--- src/rtl/axis_packetizer.sv ---
// axis_packetizer: AXI-Stream pass-through that imposes packet boundaries.
// Each packet ends after packet_beats beats or at an input tlast, whichever
// comes first. The output is fully registered through a main/skid buffer pair.
`timescale 1ns/1ps
module axis_packetizer #(
    parameter int BUS_WIDTH   = 1,
    parameter int USER_WIDTH  = 1,
    parameter int DEST_WIDTH  = 1,
    parameter int COUNT_WIDTH = 16
) (
    input  logic                     aclk,
    input  logic                     arstn,
    input  logic                     s_axis_tvalid,
    output logic                     s_axis_tready,
    input  logic [BUS_WIDTH*8-1:0]   s_axis_tdata,
    input  logic [BUS_WIDTH-1:0]     s_axis_tkeep,
    input  logic                     s_axis_tlast,
    input  logic [USER_WIDTH-1:0]    s_axis_tuser,
    input  logic [DEST_WIDTH-1:0]    s_axis_tdest,
    output logic                     m_axis_tvalid,
    input  logic                     m_axis_tready,
    output logic [BUS_WIDTH*8-1:0]   m_axis_tdata,
    output logic [BUS_WIDTH-1:0]     m_axis_tkeep,
    output logic                     m_axis_tlast,
    output logic [USER_WIDTH-1:0]    m_axis_tuser,
    output logic [DEST_WIDTH-1:0]    m_axis_tdest,
    input  logic [COUNT_WIDTH-1:0]   packet_beats,
    output logic                     early_last
);

    localparam int BEAT_W = BUS_WIDTH * 8 + BUS_WIDTH + 1 + USER_WIDTH + DEST_WIDTH;
    localparam logic [COUNT_WIDTH-1:0] ONE = COUNT_WIDTH'(1);

    typedef enum logic {IDLE = 1'b0, ACTIVE = 1'b1} state_t;

    state_t                  state_reg, state_next;
    logic [COUNT_WIDTH-1:0]  count_reg;
    logic [COUNT_WIDTH-1:0]  size_reg;
    logic                    early_reg;

    logic [BEAT_W-1:0]       main_reg, main_next;
    logic [BEAT_W-1:0]       skid_reg, skid_next;
    logic                    main_valid_reg, main_valid_next;
    logic                    skid_valid_reg, skid_valid_next;
    logic                    tready_reg;

    logic                    accept;
    logic [COUNT_WIDTH-1:0]  size_eff;
    logic                    size_nz;
    logic                    beat_last;
    logic                    short_last;
    logic [BEAT_W-1:0]       in_beat;

    assign accept  = s_axis_tvalid & tready_reg;
    assign in_beat = {s_axis_tdata, s_axis_tkeep, beat_last, s_axis_tuser, s_axis_tdest};

    // FSM state register
    always_ff @(posedge aclk or negedge arstn) begin
        if (!arstn) state_reg <= IDLE;
        else        state_reg <= state_next;
    end

    // FSM next state: a non-last accepted beat opens a packet, a last beat closes it
    always_comb begin
        state_next = state_reg;
        if (accept) state_next = beat_last ? IDLE : ACTIVE;
    end

    // FSM outputs: effective size (live value on the first beat) and last-beat decode
    always_comb begin
        size_eff   = (state_reg == IDLE) ? packet_beats : size_reg;
        size_nz    = (size_eff != '0);
        beat_last  = s_axis_tlast | (size_nz && (count_reg == size_eff - ONE));
        short_last = s_axis_tlast && size_nz && (count_reg < size_eff - ONE);
    end

    // Beat counter, latched packet size and early-termination pulse
    always_ff @(posedge aclk or negedge arstn) begin
        if (!arstn) begin
            count_reg <= '0;
            size_reg  <= '0;
            early_reg <= 1'b0;
        end else begin
            early_reg <= accept & short_last;
            if (accept) begin
                if (state_reg == IDLE) size_reg <= packet_beats;
                count_reg <= beat_last ? '0 : count_reg + ONE;
            end else if (state_reg == IDLE) begin
                count_reg <= '0;
            end
        end
    end

    // Skid buffer steering: main drains from skid first, skid only catches a beat
    // accepted while main is blocked
    always_comb begin
        main_next       = main_reg;
        skid_next       = skid_reg;
        main_valid_next = main_valid_reg;
        skid_valid_next = skid_valid_reg;
        if (!main_valid_reg || m_axis_tready) begin
            if (skid_valid_reg) begin
                main_next       = skid_reg;
                main_valid_next = 1'b1;
                skid_valid_next = 1'b0;
            end else if (accept) begin
                main_next       = in_beat;
                main_valid_next = 1'b1;
            end else begin
                main_valid_next = 1'b0;
            end
        end else if (accept) begin
            skid_next       = in_beat;
            skid_valid_next = 1'b1;
        end
    end

    // Buffer registers; tready is its own flop mirroring skid emptiness
    always_ff @(posedge aclk or negedge arstn) begin
        if (!arstn) begin
            main_reg       <= '0;
            skid_reg       <= '0;
            main_valid_reg <= 1'b0;
            skid_valid_reg <= 1'b0;
            tready_reg     <= 1'b0;
        end else begin
            main_reg       <= main_next;
            skid_reg       <= skid_next;
            main_valid_reg <= main_valid_next;
            skid_valid_reg <= skid_valid_next;
            tready_reg     <= ~skid_valid_next;
        end
    end

    assign s_axis_tready = tready_reg;
    assign m_axis_tvalid = main_valid_reg;
    assign {m_axis_tdata, m_axis_tkeep, m_axis_tlast, m_axis_tuser, m_axis_tdest} = main_reg;
    assign early_last    = early_reg;

endmodule

--- config.mk ---
export PLATFORM = ihp-sg13g2
export DESIGN_NAME = axis_packetizer
export DESIGN_NICKNAME = d
export VERILOG_FILES = /design/src/rtl/axis_packetizer.sv
export SDC_FILE = /design/constraint.sdc
export NUM_CORES = 1
export LEC_CHECK = 0
export BUFFER_PORTS_ARGS = -buffer_cell sg13g2_buf_2
export CAP_MARGIN = 5
export CORE_MARGIN = 25
export CORE_UTILIZATION = 50
export DETAILED_ROUTE_END_ITERATION = 10
export HOLD_SLACK_MARGIN = 0.12
export MAX_ROUTING_LAYER = Metal4
export PLACE_DENSITY = 0.83
export SLEW_MARGIN = 20
export SYNTH_ARGS = -nofsm -noshare
export SYNTH_HDL_FRONTEND = slang
export SYNTH_SLANG_ARGS = --single-unit
--- constraint.sdc ---
create_clock -name aclk -period 1.6 [get_ports aclk]
set_input_delay 0.16 -clock aclk [delete_from_list [all_inputs] [get_ports aclk]]
set_output_delay 0.16 -clock aclk [all_outputs]
set_load 0.02 [all_outputs]
**Word level (Yosys, flattened, before mapping)**

Index checks and enable logic that the tools add are counted.

- Memories kept: 0
- Word-level logic and storage cells: 39
- Bits in latches: 0
- Memory bits (read-only): 0
- Bits in registers: 61
- Memory bits (writable): 0

- Bitwise operators: 5
- Equality and inequality tests: 2
- Muxes and demuxes: 11
- Multipliers: 0
- Reduce and logical (&&, ||, !) cells: 9
- Add/subtract/negate cells: 2
- Magnitude comparators: 1
- Shifts and indexed selects: 0
- Divide/modulo/power cells: 0

Operators by type and width:

| cell | number |
|---|---|
| $mux 16 | 4 |
| $mux 12 | 2 |
| $add 16x1->16 const B | 1 |
| $eq 16x16->1 | 1 |
| $lt 16x16->1 | 1 |
| $reduce_bool 16->1 | 1 |
| $sub 16x1->16 const B | 1 |
| $mux 1 | 5 |
| $reduce_and 2->1 | 2 |
| $logic_and 1x1->1 | 3 |
| $and 1x1->1 | 2 |
| $ne 2x1->1 const B | 1 |
| $not 1->1 | 2 |
| $reduce_bool 2->1 | 1 |
| $logic_not 1->1 | 1 |
| $logic_or 1x1->1 | 1 |
| $or 1x1->1 | 1 |

**Logic depth before layout (Yosys ltp)**

Gate-level depths: netlist of run 1.

- Depth after elaboration: 7
- Gate-level depth with buffers: 14
- Mapped depth without buffers: 9

**Worst setup path after synthesis of run 1**

No wires, ideal clock.

- Path type: flip-flop to flip-flop
- From: register state_reg
- To: register count_reg[5]
- Required time: 1.476 ns
- Stages on the path, launching flop included: 14
- Data arrival time: 1.616 ns
- Library setup time: 0.124 ns
- Setup slack: -0.140 ns
- Path buffers: 4
- Path through: dfrbpq_1 -> buf_16 -> buf_8 -> mux2_1 -> xnor2_1 -> mux2_1 -> nor4_1 -> o21ai_1 -> a221oi_1 -> nand4_1 -> buf_4 -> buf_8 -> o21ai_1 -> o21ai_1

- Word-level cells in the longest chain between the ends: 7
- Elaborated cells on any way between the ends: 9
- Classes of those cells: add/sub: 1; eq/ne: 2; mux: 3; bitwise: 1; reduce/logical: 2

RTL lines:

| item | line | text |
|---|---|---|
| start: declaration | 36 | `state_t state_reg, state_next;` |
| start signal: assignment | 60 | `else state_reg <= state_next;` |
| $mux 16 | n/a |  |
| $sub 16x1->16 | 73 | `beat_last = s_axis_tlast \| (size_nz && (count_reg == size_eff - ONE));` |
| $eq 16x16->1 | 73 |  |
| $logic_and 1x1->1 | 73 |  |
| $or 1x1->1 | 73 |  |
| $mux 16 | 87 | `count_reg <= beat_last ? '0 : count_reg + ONE;` |
| $mux 16 | 85 | `if (accept) begin` |
| end signal: assignment | 87 |  |
| end: declaration | 37 | `logic [COUNT_WIDTH-1:0] count_reg;` |

Several ways; a longest one is shown, not always the timed one.
A chain may end at the register's enable or synchronous reset.

**Final worst setup path of run 1**

- From: register state_reg
- To: register count_reg[12]

Same word-level chain as after synthesis.

==> summary.md, run 1 <==
| Metric | Value |
|---|---|
| Outcome | finished with violations |
| Violated checks | max-fanout violations, negative setup slack |
| Placer Congestion | 0.5980 |
| GRT overflow | 0 |
| Max-slew violation count | 0 |
| Tapcell Cnt | 0 |
| Largest net degree at the start of global routing | 17 |
| Initial Util | 0.5100 |
| # fillers | 696 |
| Ratio of cells with drive above 1 in the final layout | 0.1547 |
| #FFs+latches synth | 61 |
| Num CTS Buffers | 17 |
| Worst setup EP type | flip-flop |
| Final Cycle Share | 1.141 |
| Antenna-violating nets left | 0 |
| DR WL/cell | 23.12 um |
| Tmin final | 1826 ps |
| Final std cell area, no fill | 9843 um^2 |
| Int Power | 3.817 mW |
| Hold WS | 167.4 ps |
| Row count | 32 |
| Maximum clock rate | 547.6 MHz |
| Core area | 14750 um^2 |
| Pins over their fanout limit | 1 |
| Post-synth cell types | 37 |
| TritonCTS clock tree | built |
| Final core occ | 0.6674 |
| Arr. time, crit path | 2030 ps |
| Final hold vios | 0 |
| Max FO, Critical Path | 7 |
| Diodes inserted | 0 |
| Maxcap violations | 0 |
| Via Count | 4664 |
| First-pass GRT wire length | 27.99 mm |
| Share of power burned in registers | 0.500 |
| Clock latency at the later pin of the worst-skew pair | 330 ps |
| Initial antenna violation count | 0 |
| Clock Power Share | 0.266 |
| Worst VDD drop | 7.310 mV |
| Initial DRC Count | 411 |
| Seq/Total Area, Yosys | 0.3974 |
| DP Area | 8831 um^2 |
| Total nets after synthesis | 530 |
| Power per standard cell area | a little over 500 nW/um^2 |
| Clk Tree Root Cell | buf_4 |
| Drc violations | 0 |
| Clock skew | 6.322 ps |
| Area grow syn2layout | 30.88% |
| Reg clk slew, reported paths | about 40 ps |
| Die Ht | about 170 um |
| Slew HR | 0.8671 |
| Clock Tree Buf Depth | 2 |
| Net Sw Power | between 1 and 1.5 mW |
| Mapped cell area | 7521 um^2 |
| Detailed placer's ending HPWL | about 13 mm |
| Die Width | 172.6 um |
| Number of global-route vias before repair | approximately 4500 |
| Synthesis warning total | 1 |
| Total clock sinks | 61 |
| Cells after synthesis | 498 |
| Pre-antenna DRT Iters | 5 |
| LEAKAGE | around 380 nW |
| Critical Path RT | 1800 ps |
| Commonest non-fill, non-tap cell in the layout | buf_1 |
| Final #Nets | 756 |
| Combinational Power Share | 0.234 |
| Most frequent cells in the layout | buf_1, buf_2, o21ai_1 |
| Hold Path Class | in2reg |
| DIE AREA | 29810 um^2 |
| Overall routing resource usage | 0.1118 |
| Final WS setup | -226.2 ps |
| Syn avg cell area | 15.10 um^2 |
| DR vias/cell | 6.328 |
| IO Count | 47 |
| Count of final setup violators | 20 |
| Main synth FF type | dfrbpq_1 |
| Worst-Margin Slew | 333.2 ps |
| Switching share of power | 0.2392 |
| Pwr Total | around 5 mW |
| H-tree depth | 4 |
| CP Launch Type | flip-flop |
| Port Buffers | 46 |
| Total Wirelength | 17.04 mm |
| Critical path class | reg2reg |
| RSZ-0062 raised after global routing | true |
==> power groups by stage <==
stage / combinational (mW) / sequential [mW] / clock, mW
after floorplan: 0.632 / 2.56 / 0
after global placement: 1.04 / 2.52 / 0
after detailed placement: 1.08 / 2.53 / 0
after CTS: 1.15 / 2.51 / 1.36
after global routing: 1.29 / 2.53 / 1.44
final: 1.17 / 2.51 / 1.33
==> kinds of logic (layout without fill, tap and decap cells) <==
kind of cell           Yosys count  after routing  synth area share
AND/OR/NAND/NOR                194            194            0.2543
flip-flops                      61             61            0.3974
AO/OA/AOI/OAI                  138            138            0.1829
XOR/XNOR                         9              9           0.01737
buffers and inverters           66            305           0.07576
multiplexers                    30             30           0.07238
==> repair_timing <==
action	CTS	global route
gates resized for setup	9	8
pin swaps	24	10
endpoints found under the hold margin	30	0
endpoints found under the setup margin	20	20
hold buffers	16	0
setup buffers	25	6
==> metal layers <==
metal,vias to the layer above,GRT usage,routed length [um]
Metal5,-,-,0
Metal4,0,0.0007682,1303
Metal3,245,0.1218,7280
Metal2,2117,0.2099,8453
Metal1,2302,-,-
==> area by class of cell <==
type	instances	area, um^2	share of cell area
clock buffers	29	479.0	0.04866
clock inverters	3	16.33	0.001659
inverters	26	145.2	0.01475
multi-input cells	371	4003	0.4066
flip-flops and latches	61	2990	0.3038
repair buffers	247	2210	0.2245
==> through the flow <==
stage,setup TNS [ps],instances,setup WS [ps]
finish,-3837,737,-226.2
global route,-6413,737,-358.5
CTS,-3199,732,-185.9
detailed placement,-4083,667,-238.9
floorplan,-554.5,498,-55.58
global placement,-2941,667,-174.2
==> Yosys cell counts (6+ instances only) <==
library cell / instances / area [um^2]
nor3_1: 7 / 63.50
nor2b_1: 15 / 136.1
buf_1: 24 / 174.2
a221oi_1: 8 / 116.1
nand3_1: 13 / 117.9
and2_1: 17 / 154.2
a21oi_1: 46 / 417.3
nand2_1: 27 / 196.0
dfrbpq_1: 61 / 2988
xnor2_1: 9 / 130.6
inv_1: 25 / 136.1
mux2_1: 30 / 544.3
o21ai_1: 62 / 562.5
and4_1: 17 / 246.8
nor4_1: 20 / 217.7
or2_1: 6 / 54.43
a21o_1: 12 / 152.4
or3_1: 6 / 76.20
buf_2: 7 / 63.50
nand4_1: 8 / 87.09
nor2_1: 38 / 275.8
==> worst max-delay path, cell delays in order (launching register included) <==
cell	delay, ps
dfrbpq_2	210
buf_8	90
buf_16	70
mux2_1	160
xnor2_1	130
mux2_1	200
nor4_2	110
o21ai_1	110
a221oi_1	160
nand4_1	120
buf_4	130
buf_8	80
o21ai_1	40
o21ai_1	80
==> worst paths after layout <==
kind | from | endpoint | slack [ps] | cells after the start
max | state_reg$_DFFE_PN0P_ | count_reg[12]$_DFFE_PN0P_ | -230 | 13
min | s_axis_tlast | count_reg[8]$_DFFE_PN0P_ | 170 | 4
max reg2reg | state_reg$_DFFE_PN0P_ | count_reg[12]$_DFFE_PN0P_ | -230 | 13
min reg2reg | size_reg[11]$_DFFE_PN0P_ | size_reg[11]$_DFFE_PN0P_ | 300 | 2
max in group asynchronous | arstn | skid_reg[0]$_DFFE_PN0P_ | 700 | 4
min in group asynchronous | arstn | size_reg[11]$_DFFE_PN0P_ | 410 | 2
Power figures use the tool's default switching activity.
==> run 2, diff against run 1 <==
- BUFFER_PORTS_ARGS: -buffer_cell sg13g2_buf_2 -> default
- DONT_BUFFER_PORTS: default -> 1
- PLACE_DENSITY: 0.83 -> 0.79
==> run 2 against run 1 <==
Effect of this change:
- the run still ends with max-fanout violations, negative setup slack unresolved
- via count decreased by 4.2%
- cell count decreased by 6.2%
- hold slack got worse by 18 ps
==> summary.md, run 2 (synthesized netlist as in run 1, its figures left out) <==
| Metric | Value |
|---|---|
| Outcome | finished with violations |
| Violated checks | max-fanout violations, negative setup slack |
| Num CTS Buffers | 17 (unchanged) |
| Critical path origin | state_reg$_DFFE_PN0P_ |
| First-pass GRT wire length | 26.77 mm (-4.4%) |
| Terminus of the critical flop-to-flop path | skid_reg[2]$_DFFE_PN0P_ |
| Maxcap violations | 0 (unchanged) |
| Critical Path Sink | skid_reg[2]$_DFFE_PN0P_ |
| Overall routing resource usage | 0.1077 (-0.004110) |
| Arr. time, crit path | 2060 ps (+30 ps) |
| IO Count | 47 (unchanged) |
| Reg-to-reg startpoint | state_reg$_DFFE_PN0P_ |
| Tapcell Cnt | 0 (unchanged) |
| Clock latency at the later pin of the worst-skew pair | 330 ps (about the same) |
| Final Cycle Share | 1.159 (+0.01718) |
| Final #Nets | 710 (-6.1%) |
| Initial DRC Count | 365 (-11%) |
| Multi-input gate area | 4008 um^2 (+0.14%) |
| Port Buffers | 0 (-100%) |
| H-tree depth | 4 (unchanged) |
| Number of global-route vias before repair | 4223 (-6.4%) |
| Initial Util | 0.5100 (unchanged) |
| DR vias/cell | 6.467 (+2.2%) |
| Final hold vios | 0 (unchanged) |
| Die Width | 172.6 um (unchanged) |
| Largest net degree at the start of global routing | 62 (+45) |
| FF-to-FF path depth | 13 (unchanged) |
| Total Wirelength | 17.40 mm (+2.1%) |
| Post-Route Setup TNS | -4526 ps (-689.0 ps) |
| Count of final setup violators | 20 (unchanged) |
| Area grow syn2layout | 26.88% |
| Worst-Margin Slew | 387.3 ps (+54.16 ps) |
| Most frequent cells in the layout | buf_1, o21ai_1, dfrbpq_1 |
| Initial antenna violation count | 0 (unchanged) |
| Slew HR | 0.8455 (-0.02160) |
| Max FO, Critical Path | 7 (unchanged) |
| FF-to-FF setup slack | -250 ps (-30 ps) |
| DP Area | 8210 um^2 (-7.0%) |
| Final std cell area, no fill | 9542 um^2 (-3.1%) |
| Max-slew violation count | 0 (unchanged) |
| Pins over their fanout limit | 2 (+1) |
| Antenna-violating nets left | 0 (unchanged) |
| Critical Path RT | 1810 ps (about the same) |
| Pre-CTS setup slack | -249.0 ps (-10.12 ps) |
| FF+latch area | 2990 um^2 (unchanged) |
| GRT overflow | 0 (unchanged) |
| Critical path class | reg2reg |
| Tmin final | 1854 ps (+27.49 ps) |
| Die Ht | 172.6 um (unchanged) |
| Pre-antenna DRT Iters | 5 (unchanged) |
| Hold Path Class | in2reg |
| Ratio of cells with drive above 1 in the final layout | 0.08538 (-0.06930) |
| Pwr Total | 4.932 mW (-1.7%) |
| CP Launch Type | flip-flop |
| TritonCTS clock tree | built |
| Reg clk slew, reported paths | 30 ps (about the same) |
| Clk Tree Root Cell | buf_4 |
| Power per standard cell area | 516.9 nW/um^2 (+1.4%) |
| Row count | 32 (unchanged) |
| Core area | 14750 um^2 (unchanged) |
| # fillers | 727 (+4.5%) |
| LEAKAGE | 392.3 nW (+2.8%) |
| Worst setup EP type | flip-flop |
| Clock skew | 8.631 ps (+2.309 ps) |
| Commonest non-fill, non-tap cell in the layout | buf_1 |
| DIE AREA | 29810 um^2 (unchanged) |
| Drc violations | 0 (unchanged) |
| Diodes inserted | 0 (unchanged) |
| Clock Tree Buf Depth | 2 (unchanged) |
| Maximum clock rate | 539.5 MHz (-1.5%) |
| DR WL/cell | 25.17 um (+8.9%) |
| Worst VDD drop | 8.541 mV (+17%) |
| Final WS setup | -253.7 ps (-27.49 ps) |
| Via Count | 4469 (-4.2%) |
| Placer Congestion | 0.5952 (-0.47%) |
| Detailed placer's ending HPWL | 12.20 mm (-5.2%) |
| RSZ-0062 raised after global routing | true |
| Total clock sinks | 61 (unchanged) |
## run 2: how the worst min path moves through the flow
| stage | start | end | depth (start not counted) |
|---|---|---|---|
| floorplan | arstn | count_reg[0]$_DFFE_PN0P_ | 0 |
| global placement | size_reg[11]$_DFFE_PN0P_ | size_reg[11]$_DFFE_PN0P_ | 2 |
| detailed placement | arstn | size_reg[14]$_DFFE_PN0P_ | 0 |
| CTS | s_axis_tlast | count_reg[9]$_DFFE_PN0P_ | 3 |
| global route | packet_beats[7] | size_reg[7]$_DFFE_PN0P_ | 3 |
| finish | packet_beats[3] | size_reg[3]$_DFFE_PN0P_ | 3 |
## run 2: metrics by stage
step / hold slack (ps) / cells / util
after floorplan: 257.0 / 498 / -
after global placement: 273.5 / 596 / 0.5567
after detailed placement: 286.5 / 596 / 0.5567
after CTS: 30.32 / 669 / 0.6305
after global routing: 155.0 / 691 / 0.6470
final: 149.3 / 691 / 0.6470
## run 2: critical path, stage by stage (launching register included)
cell      delay [ps]
dfrbpq_2         220
buf_8             90
nor2b_2          140
buf_1            110
a21o_1           110
nand4_1          150
xnor2_1          140
a221oi_1         110
and4_1           170
nand4_1          130
buf_4            140
buf_8             90
buf_1             70
a21oi_1           60
## run 2: layout make-up
cell class	count	share of cell area
multi-input cells	371	0.4200
clock inverters	3	0.001711
clock buffers	29	0.05020
inverters	26	0.01502
flip-flops and latches	61	0.3134
repair buffers	201	0.1997
## run 2: power by group
group          switching (mW)  internal (mW)
registers               0.168           2.41
clock network           0.486          0.842
logic                   0.516          0.508
## run 2: metal layers
metal / vias to the layer above / global-route usage / wire (um)
Metal1: 2209 / - / -
Metal2: 2023 / 0.1988 / 8789
Metal3: 237 / 0.1184 / 7379
Metal4: 0 / 0.002612 / 1226
Metal5: - / - / 0
## run 2: timing repair
action	4_1_cts	5_1_grt
resized for setup	6	9
pin swaps	10	15
hold buffers	30	2
endpoints found under the hold margin	113	12
setup buffers	13	10
setup endpoints to repair	20	20
==> run 3, diff against run 2 <==
- ABC_CLOCK_PERIOD_IN_PS: default -> 1600
- CORE_UTILIZATION: 50 -> 58
- PLACE_DENSITY: 0.79 -> 0.89
==> run 3 against run 2 <==
Effect of this change:
- the flow still finishes with violations (max-fanout violations, negative setup slack)
- non-clock buffer count shrank 26
- wire length grew 6.4%
- die area shrank 9.9%
- global-route usage grew 2.4 points
- critical endpoint is now count_reg[10]$_DFFE_PN0P_
- core utilization grew 11 points
- total power grew 0.70%
- sequential power is essentially flat
- hold slack lost 16 ps
- cell count shrank 3.8%
- register-to-register slack lost 20 ps
==> summary.md, run 3 (synthesized netlist as in run 1, its figures left out) <==
| Metric | Value |
|---|---|
| Highest layer used for signal routing | Metal4 |
| Outcome | finished with violations |
| Count of final setup violators | 20 (unchanged) |
| First-pass GRT wire length | 29.28 mm (+9.4%) |
| Metal4 WL post-DR | 2.113 mm (+72%) |
| Slew HR | 0.8614 (+0.01590) |
| Ratio of cells with drive above 1 in the final layout | 0.09173 (+0.006346) |
| Antenna-violating nets left | 0 (unchanged) |
| Num CTS Buffers | 17 (unchanged) |
| Initial Util | 0.6056 (+0.09567) |
| Final core occ | 0.7566 (+0.1096) |
| Final hold vios | 0 (unchanged) |
| Final Cycle Share | 1.174 (+0.01559) |
| H-tree depth | 4 (unchanged) |
| Reg-to-reg startpoint | state_reg$_DFFE_PN0P_ |
| DR WL/cell | 27.84 um (+11%) |
| Pre-antenna DRT Iters | 5 (unchanged) |
| LEAKAGE | 271.0 nW (-31%) |
| Clock skew | 6.282 ps (-2.349 ps) |
| Core area | 12420 um^2 (-16%) |
| Via Count | 4637 (+3.8%) |
| Hold Path Class | in2reg |
| Pre-CTS setup slack | -276.9 ps (-27.83 ps) |
| Final WS setup | -278.7 ps (-24.95 ps) |
| Tmin final | 1879 ps (+24.95 ps) |
| Hold_sp | packet_beats[9] |
| Max-slew violation count | 0 (unchanged) |
| Max FO, Critical Path | 7 (unchanged) |
| Total clock sinks | 61 (unchanged) |
| Most frequent cells in the layout | buf_1, o21ai_1, dfrbpq_1 |
| Metal3 Routed Length | 6.658 mm (-9.8%) |
| Diodes inserted | 0 (unchanged) |
| Critical path class | reg2reg |
| Maximum clock rate | 532.3 MHz (-1.3%) |
| Terminus of the critical flop-to-flop path | count_reg[10]$_DFFE_PN0P_ |
| Overall routing resource usage | 0.1317 (+0.02404) |
| Number of global-route vias before repair | 4397 (+4.1%) |
| Initial antenna violation count | 0 (unchanged) |
| Area grow syn2layout | 24.92% |
| Arr. time, crit path | 2090 ps (+30 ps) |
| Worst VDD drop | 7.305 mV (-14%) |
| Pins over their fanout limit | 3 (+1) |
| Clock latency at the later pin of the worst-skew pair | 330 ps (about the same) |
| Total Wirelength | 18.52 mm (+6.4%) |
| Port Buffers | 0 (unchanged) |
| Worst-Margin Slew | 347.5 ps (-39.88 ps) |
| DIE AREA | 26850 um^2 (-9.9%) |
| Critical Path RT | 1810 ps (about the same) |
| Placer Congestion | 0.6024 (+1.2%) |
| FF-to-FF setup slack | -280 ps (-20 ps) |
| TritonCTS clock tree | built |
| Violated checks | max-fanout violations, negative setup slack |
| Clock Tree Buf Depth | 2 (unchanged) |
| Detailed placer's ending HPWL | 12.01 mm (-1.6%) |
| IO Count | 47 (unchanged) |
| Commonest non-fill, non-tap cell in the layout | buf_1 |
| CP Launch Type | flip-flop |
| GRT overflow | 0 (unchanged) |
| Die Width | 163.9 um (-5.1%) |
| DP Area | 8154 um^2 (-0.69%) |
| Tapcell Cnt | 0 (unchanged) |
| Pwr Total | 4.967 mW (+0.70%) |
| Reg clk slew, reported paths | 40 ps (about the same) |
| Worst setup EP type | flip-flop |
| Largest net degree at the start of global routing | 62 (unchanged) |
| Final std cell area, no fill | 9395 um^2 (-1.5%) |
| RSZ-0062 raised after global routing | true |
| Clk Tree Root Cell | buf_4 |
| WHS Endpoint | size_reg[9]$_DFFE_PN0P_ |
| Maxcap violations | 0 (unchanged) |
| Initial DRC Count | 521 (+43%) |
| Hold WS | 133.8 ps (-15.55 ps) |
| Final #Nets | 684 (-3.7%) |
| Die Ht | 163.9 um (-5.1%) |
| Hold Path Depth | 3 (unchanged) |
| Power per standard cell area | 528.7 nW/um^2 (+2.3%) |
| Row count | 29 (-9.4%) |
| Routed length on Metal2 | 9.744 mm (+11%) |
| Drc violations | 0 (unchanged) |
| FF-to-FF path depth | 13 (unchanged) |
| DR vias/cell | 6.973 (+7.8%) |
-- run 3: cell types whose count changed in the layout (fill, tap and decap cells not counted), sizes merged --
| cell | change |
|---|---|
| dlygate4sd3 | -1 |
| buf | -25 |
-- run 3: critical path, stage by stage (launching register included) --
cell      delay [ps]
dfrbpq_2         210
buf_8             90
nor4_2           150
a21o_1           130
nand3_1          120
buf_1            120
nor3_1           180
o21ai_1          130
a221oi_1         170
nand4_1          130
buf_4            130
buf_8             90
o21ai_1           50
o21ai_1           70
-- run 3: final cells by class --
type,instances,area (um^2)
clock buffers,29,479.0
clock inverters,3,16.33
inverters,26,143.3
multi-input cells,371,4006
fillers,477,3023
repair buffers,175,1760
flip-flops and latches,61,2990
-- run 3: worst max-delay path by stage --
stage	end	cells after the start	start	slack, ps
5_1_grt	skid_reg[2]$_DFFE_PN0P_	13	state_reg$_DFFE_PN0P_	-380
4_1_cts	count_reg[10]$_DFFE_PN0P_	13	state_reg$_DFFE_PN0P_	-220
2_1_floorplan	count_reg[5]$_DFFE_PN0P_	13	state_reg$_DFFE_PN0P_	-60
6_report	count_reg[10]$_DFFE_PN0P_	13	state_reg$_DFFE_PN0P_	-280
3_5_place_dp	count_reg[10]$_DFFE_PN0P_	13	state_reg$_DFFE_PN0P_	-280
3_3_place_gp	count_reg[1]$_DFFE_PN0P_	12	state_reg$_DFFE_PN0P_	-160
-- run 3: per-layer routing --
metal   track usage  vias up
Metal1            -     2151
Metal2       0.2687     2130
Metal3       0.1162      356
Metal4      0.01466        0
Metal5            -        -
-- run 3: per-stage QoR --
stage / setup TNS (ps) / std cells
after floorplan: -554.5 / 498
after global placement: -2887 / 585
after detailed placement: -4825 / 585
after CTS: -3989 / 658
after global routing: -7342 / 665
final: -5046 / 665
-- run 3: repair_timing --
action,4_1_cts,5_1_grt
pin swaps,10,10
resized for setup,5,7
setup buffers,12,4
hold buffers,29,3
hold endpoints to repair,114,72
endpoints found under the setup margin,20,20
cloned,0,0
-- run 3: power breakdown --
group          internal (mW)  switching [mW]  total (mW)
sequential              2.41           0.179        2.59
combinational          0.493           0.533        1.03
clock                  0.842           0.506        1.35
